$ cat config.mk
export PLATFORM = asap7
export DESIGN_NAME = neuron_mac_act
export DESIGN_NICKNAME = d
export VERILOG_FILES = /design/src/rtl/neuron_mac_act.sv
export SDC_FILE = /design/constraint.sdc
export NUM_CORES = 1
export LEC_CHECK = 0
export CAP_MARGIN = 5
export CORE_UTILIZATION = 55
export CORNER = TC
export CTS_CLUSTER_SIZE = 20
export DETAILED_ROUTE_END_ITERATION = 8
export DONT_BUFFER_PORTS = 1
export HOLD_SLACK_MARGIN = 10.0
export PLACE_DENSITY_LB_ADDON = 0.25
export SLEW_MARGIN = 40
export SYNTH_ARGS = -nofsm -noshare
export SYNTH_HDL_FRONTEND = slang
export SYNTH_SLANG_ARGS = --single-unit
$ cat constraint.sdc
# times in ps, capacitances in fF
create_clock -name clk -period 1925 [get_ports clk]
set_input_delay 192.5 -clock clk [delete_from_list [all_inputs] [get_ports clk]]
set_output_delay 192.5 -clock clk [all_outputs]
set_load 2 [all_outputs]
$ cat src/rtl/neuron_mac_act.sv
// neuron_mac_act
//   Per-neuron multiply-accumulate stage that feeds the tanh lookup table.
//   It streams in (x, w) beats and adds the bias, which is sampled on the
//   first beat. On the last beat it rescales the sum to N-bit Q-format and
//   registers the result as the LUT address. One cycle later it captures the
//   LUT output and offers it downstream on a valid/ready handshake.
//
//   Ports
//     clk, rst            clock; synchronous active-high reset
//     in_valid/in_ready   operand beat handshake (in_x, in_w, in_last, bias)
//     lut_addr            registered tanh LUT address, stable while looking up
//     tanh_in             LUT data, registered by the LUT on negedge
//     act_valid/act_ready activation handshake carrying act_data
//     ovf                 sticky: a neuron received more than MAX_TERMS beats
//
//   Configuration macro NEURON_SAT_EN
//     defined   : the rescaled sum saturates to the signed N-bit range
//     undefined : the rescaled sum is truncated to its low N bits (wraps)

module neuron_mac_act #(
  parameter  int N         = 8,
  parameter  int Q         = 7,
  parameter  int MAX_TERMS = 16,
  localparam int ACC_W     = 2*N + $clog2(MAX_TERMS) + 1
) (
  input  logic         clk,
  input  logic         rst,
  input  logic         in_valid,
  output logic         in_ready,
  input  logic [N-1:0] in_x,
  input  logic [N-1:0] in_w,
  input  logic         in_last,
  input  logic [N-1:0] bias,
  output logic [N-1:0] lut_addr,
  input  logic [N-1:0] tanh_in,
  output logic         act_valid,
  input  logic         act_ready,
  output logic [N-1:0] act_data,
  output logic         ovf
);

  localparam int CNT_W = $clog2(MAX_TERMS + 1);

  typedef enum logic [1:0] {S_ACC, S_LOOK, S_HOLD} state_t;

  state_t                  state;
  logic signed [ACC_W-1:0] acc;
  logic                    first;
  logic [CNT_W-1:0]        term_cnt;

  logic signed [2*N-1:0]   prod;
  logic signed [ACC_W-1:0] acc_base;
  logic signed [ACC_W-1:0] acc_next;
  logic [N-1:0]            addr_next;
`ifdef NEURON_SAT_EN
  logic [ACC_W-Q-1:0]      scaled;
`endif

  always_comb begin
    // Operands sign-extend to 2N bits; (-2^(N-1))^2 still fits.
    prod     = $signed(in_x) * $signed(in_w);
    acc_base = first ? ({{(ACC_W-N){bias[N-1]}}, bias} <<< Q) : acc;
    acc_next = acc_base + {{(ACC_W-2*N){prod[2*N-1]}}, prod};
`ifdef NEURON_SAT_EN
    // Dropping the low Q bits is an arithmetic shift right (floor).
    scaled = acc_next[ACC_W-1:Q];
    // In range when every bit above the N-bit sign position matches it.
    if ((&scaled[ACC_W-Q-1:N-1]) || ~(|scaled[ACC_W-Q-1:N-1]))
      addr_next = scaled[N-1:0];
    else
      addr_next = {scaled[ACC_W-Q-1], {(N-1){~scaled[ACC_W-Q-1]}}};
`else
    addr_next = acc_next[Q+N-1:Q];
`endif
  end

  always_ff @(posedge clk) begin
    if (rst) begin
      state     <= S_ACC;
      acc       <= '0;
      first     <= 1'b1;
      term_cnt  <= '0;
      lut_addr  <= '0;
      act_data  <= '0;
      act_valid <= 1'b0;
      ovf       <= 1'b0;
      in_ready  <= 1'b1;
    end else begin
      unique case (state)
        S_ACC: begin
          if (in_valid && in_ready) begin
            acc   <= acc_next;
            first <= 1'b0;
            // Count saturates at MAX_TERMS; ovf is sticky so further beats
            // only need to keep re-asserting it.
            if (term_cnt == CNT_W'(MAX_TERMS))
              ovf <= 1'b1;
            else
              term_cnt <= term_cnt + 1'b1;
            if (in_last) begin
              lut_addr <= addr_next;
              in_ready <= 1'b0;
              state    <= S_LOOK;
            end
          end
        end
        S_LOOK: begin
          act_data  <= tanh_in;
          act_valid <= 1'b1;
          first     <= 1'b1;
          term_cnt  <= '0;
          state     <= S_HOLD;
        end
        S_HOLD: begin
          if (act_ready) begin
            act_valid <= 1'b0;
            in_ready  <= 1'b1;
            state     <= S_ACC;
          end
        end
        default: begin
          state <= S_ACC;
        end
      endcase
    end
  end

endmodule

# --- Word-level counts from Yosys, hierarchy flattened ---
# Cells that the tools add are included.
classes:
  n_mul: 1
  muxes: 16
  n_eq_ne: 7
  n_reduce_logical: 13
  n_addsub: 2
ops:
  columns: ["operator", "count"]
  rows:
  - ["21-bit adder", 1]
  - ["21-bit two-way mux", 1]
  - ["8-bit by 8-bit multiplier with 16-bit output", 1]
  - ["3-bit AND reduction", 4]
  - ["5-bit two-way mux", 2]
  - ["5-bit case mux with 2 select lines", 1]
  - ["2-bit inequality test, second input constant", 4]
  - ["2-bit two-way mux", 3]
  - ["1-bit case mux with 2 select lines", 3]
  - ["2-bit case mux with 3 select lines", 1]
  - ["2-bit AND reduction", 3]
  - ["2-bit nonzero test", 3]
  - ["5-bit by 1-bit adder with 5-bit output, second input constant", 1]
  - ["5-bit == test, second input constant", 1]
  - ["1-bit two-way mux", 5]
  - ["4-bit AND reduction", 1]
  - ["2-bit by 1-bit == test with 1-bit output, second input constant", 1]
  - ["2-bit == test, second input constant", 1]
  - ["2-bit zero test", 1]
  - ["1-bit logical AND", 1]
word_totals:
  register_bits: 48
  word_cells: 48
  out_inout_bits: 19
  in_bits: 37

# --- Logic depth before layout (Yosys ltp) ---
logic_depth:
  ltp_word: 4
  mapped_depth: 24
  mapped_depth_nobuf: 23

# --- Least setup slack after synthesis ---
# OpenSTA, ideal clock, no wires.
synth_timing:
  path_kind: "input to register"
  start: "input in_w[0]"
  end: "register acc[14]"
  n_path_buf: 2
  slack_ps: 917.1
  arrival_time_ps: 987.8
  path_stages: 24
  t_required_ps: 1904.9
  setup_time_ps: 20.1
  path_cell_list: "BUFx2 -> BUFx2 -> NAND2x1 -> XNOR2x2 -> FAx1 -> XOR2x2 -> FAx1 -> INVx1 -> FAx1 -> INVx1 -> FAx1 -> MAJx2 -> AOI211x1 -> AO221x1 -> MAJx2 -> MAJx2 -> FAx1 -> XNOR2x2 -> XNOR2x2 -> XNOR2x2 -> XNOR2x2 -> XNOR2x2 -> NOR3x1 -> OA31x2"
synth_via:
  elab_chain_len: 2
synth_rtl:
  columns: ["item", "line", "text"]
  rows:
  - ["start, declared", "31", "input logic [N-1:0] in_w,"]
  - ["8-bit by 8-bit multiplier with 16-bit output", "61", "prod = $signed(in_x) * $signed(in_w);"]
  - ["21-bit adder", "63", "acc_next = acc_base + {{(ACC_W-2*N){prod[2*N-1]}}, prod};"]
  - ["end signal, assigned", "92", "acc <= acc_next;"]
  - ["end, declared", "47", "logic signed [ACC_W-1:0] acc;"]
# Every way passes these cells.
# A chain may end at the register's enable or synchronous reset.

# --- Worst setup path in the final report ---
layout_timing:
  start: "input in_w[7]"
  end: "register lut_addr[7]"
layout_via:
  elab_chain_len: 2
layout_rtl:
  columns: ["item", "line", "text"]
  rows:
  - ["8-bit by 8-bit multiplier with 16-bit output", "61", null]
  - ["21-bit adder", "63", null]
  - ["end signal, assigned", "101", "lut_addr <= addr_next;"]
  - ["end, declared", "34", "output logic [N-1:0] lut_addr,"]
# Every way passes these cells.

==> impl_results.md <==
- Status: finished clean
- First element of the critical path: in_w[7]
- Post-CTS setup-driven buffer insertion count: 0
- Via count of the first global-routing pass: 4454
- Clock buffer count from CTS: 5
- Total clock sinks: 42
- Final count of pins violating max slew: 0
- Commonest cells after routing, fill and taps aside: INVx1, AND2x2, NAND2x1
- Worst setup margin: 976.9 ps
- GPL Wtd Cong: 0.5331
- Worst reg2reg startpoint: first
- Hold crit path type: reg -> reg
- Critical path type: in -> reg
- Total wirelength of the detailed-routed design: 1158 um
- Part of the power in the clock network: 6.2%
- Count of vias placed by the detailed router: 4676
- Crit-path max cell delay: 128 ps
- Global-route wire length before repair: 1969 um
- Maximum number of pins on one net before global-route repair: 34
- Required time of the critical path: 1971 ps
- Fraction of final layout cells with drive strength greater than 1: 38.24%
- Shortest clock period the worst path allows after layout: 948.1 ps
- Avg Cell Area, Syn: 0.1185 um2
- Instance count along the most critical hold path: 2
- Total of cells resized after clock tree synthesis: 0
- Total setup violations reported at the end of the flow: 0
- Pin slew with the least headroom to its limit: 174.7 ps
- Number of buffers inserted for hold repair after clock tree synthesis: 0
- Part of the total power dissipated in sequential elements: 13.4%
- Setup TNS: 0 ps
- CTS tree: done
- Post-route clock skew: 3.847 ps
- Sequential element share of the synthesized area: 16.86%
- Reg clk slew, reported paths: 22 ps
- Area of the mapped netlist: 72.62 um2
- Pwr dens: 3629 mW/mm2
- Flip-flop and latch area: 12.25 um2
- Vias/cell: 6.927
- Cell internal power dissipation: 152.8 uW
- Count of cell instances traversed by the critical path: 22
- Cell breakdown of the critical path: INVx1 > NOR2x1 > FAx1 > INVx1 > FAx1 > INVx1 > FAx1 > INVx1 > FAx1 > MAJx2 > AOI211x1 > AO221x1 > MAJx2 > MAJx2 > FAx1 > XNOR2x2 > XNOR2x2 > XNOR2x2 > XNOR2x2 > XNOR2x2 > NOR3x1 > OA31x2
- CP arrival: 994 ps
- Leading cell type in the layout, fill and taps excluded: INVx1
- Power dissipated by switching net loads: 114.5 uW
- Pre-CTS worst setup slack: 905.0 ps
- Slowest library cell on the worst path: FAx1
- Clock buffer depth: 2
- Core outline area: 129.8 um2
- Timing-limited maximum frequency: 1.055 GHz
- Post-synthesis register bit count: 42
- Relative contribution of combinational cells to total power: 80.4%
- Net total in the final layout: 674
- Top-level port count: 56
- Die extent in y: 13.49 um
- Half-perimeter wire length after placement: 965.3 um
- Inst Count DP: 665
- Crit. End Element: flop
- Area share of the leading cell type in the synthesized netlist: 16.86%
- Max Fanout on Critical Path: 8
- Multi-input logic area: 53.30 um2
- Worst Reg2Reg Path Length in Cells: 18
- Family of cells with the greatest summed delay on the critical path: adder cells
- FILL cells: 693
- Area of all placed cells without fillers: 73.67 um2
- Largest area contributor in the synthesized netlist: DFFHQNx1
- Length of the first detailed-routing pass in iterations: 4
- Maximum ir drop on the vdd rail: 1.591 mV
- Slew headroom: 45.40%
- DRC violation count after routing: 0
- Startpoint types: input pin
- Number of different library cells in the post-synthesis netlist: 39
- Initial DRC count: 102
- Top cells by area, synth: DFFHQNx1, FAx1, XNOR2x2
- Cell area after placement: 72.54 um2
- Net count after synthesis: 697
- DRT antenna net count: 0
- Switch share: 42.83%
- Synth-to-Final Area Change: 1.445%
- H-tree levels: 2
- MaxCap Viol Count: 0
- Die extent in x: 13.49 um
- Antenna diode instance count: 0
- Cell row count: 42
- Port Buf Inserts: 0
- Initial Utilization: 55.94%
- Total global routing track utilization: 8.080%
- Share of the cycle needed by the critical path after routing: 49.25%
- Total gr overflow: 0
- Cell count after synthesis: 613
- Number of hold violations in the final report: 0
- Start point of the worst min-delay path: lut_addr[6]
- Detailed-route wire length per cell: 1.716 um
- Worst-skew pair later-pin latency: 57 ps
- Warnings from Yosys: 1
- Post-layout instance count excluding filler cells: 675
- Buffers plus inverters on the worst setup path: 4
- Leakage power figure: 54.56 nW
- Buffer cell driving the clock tree root: BUFx4
- Total Die Area: 182.0 um2
- Worst-case hold slack: 66.65 ps
- RSZ-0062 raised after global routing: no
area by class of cell:
cell class,instances,area share (%)
Multi-Input combinational cell,436,72.35
Sequential cell,42,16.62
Inverter,103,6.155
Tap cell,84,3.325
Clock buffer,8,1.227
Timing Repair Buffer,2,0.3166
metal layers:
layer	wire (um)	global-route usage, %	vias to the layer above
M1	-	-	1825
M2	450	17.99	2609
M3	569	16.76	208
M4	87	2.230	34
M5	50	2.285	0
M6	0	0	0
M7	0	0	-
flip-flops by register name, indices dropped and copies added (netlist names):
name / count
state: 2
first: 1
acc: 15
term_cnt: 5
in_ready: 1
lut_addr: 8
ovf: 1
act_valid: 1
act_data: 8
cells in the mapped netlist, drive strengths merged:
cell / number
DFFHQN: 42
OA21: 16
AO221: 3
AND2: 70
AND3: 10
AOI211: 8
MAJ: 12
AO21: 37
FA: 47
AND4: 11
AO31: 2
OA211: 36
NOR2: 22
OAI21: 6
OA22: 2
AOI21: 7
AND5: 1
AO22: 1
OR2: 9
OA31: 3
NAND3: 2
XOR2: 14
NOR3: 2
XNOR2: 46
OR3: 12
NAND2: 49
INV: 103
OA221: 1
AO32: 2
AO211: 4
OR4: 1
BUF: 32
path summary, 6_finish.rpt:
kind              slack [ps]           to
setup / recovery         977  lut_addr[7]
hold / removal            67  lut_addr[6]
setup reg to reg        1325  lut_addr[4]
hold reg to reg           67  lut_addr[6]
power groups by stage:
stage               Sequential (mW)  Combinational (mW)  Clock, mW
floorplan                    0.0364               0.204          0
detailed placement           0.0371               0.215          0
global route                 0.0362               0.225     0.0175
global placement             0.0371               0.213          0
CTS                          0.0359               0.215     0.0168
finish                       0.0359               0.215     0.0166
stage by stage:
| step | util (%) | power, mW |
|---|---|---|
| after floorplan | - | 0.2401 |
| after detailed placement | 55.87 | 0.2523 |
| after global routing | 56.75 | 0.2786 |
| final | 56.75 | 0.2674 |
| after global placement | 55.87 | 0.2500 |
| after CTS | 56.57 | 0.2682 |
worst register-to-register path, delay by kind of cell (launching register included):
| family | cells | stage delay, ps |
|---|---|---|
| adder cells (fa/ha/maj) | 6 | 166 |
| XOR/XNOR | 1 | 36 |
| buffers and inverters | 5 | 92 |
| flip-flops | 1 | 105 |
| AO/OA/AOI/OAI | 5 | 147 |
| AND/OR/NAND/NOR | 1 | 52 |
logic make-up after synthesis:
family | share of synthesized area, %
buffers and inverters | 9.737
AND/OR/NAND/NOR | 23.57
XOR/XNOR | 13.27
adder cells (fa/ha/maj) | 15.38
flip-flops | 16.86
AO/OA/AOI/OAI | 21.18
Note: power is estimated with default switching activity, not from simulation.
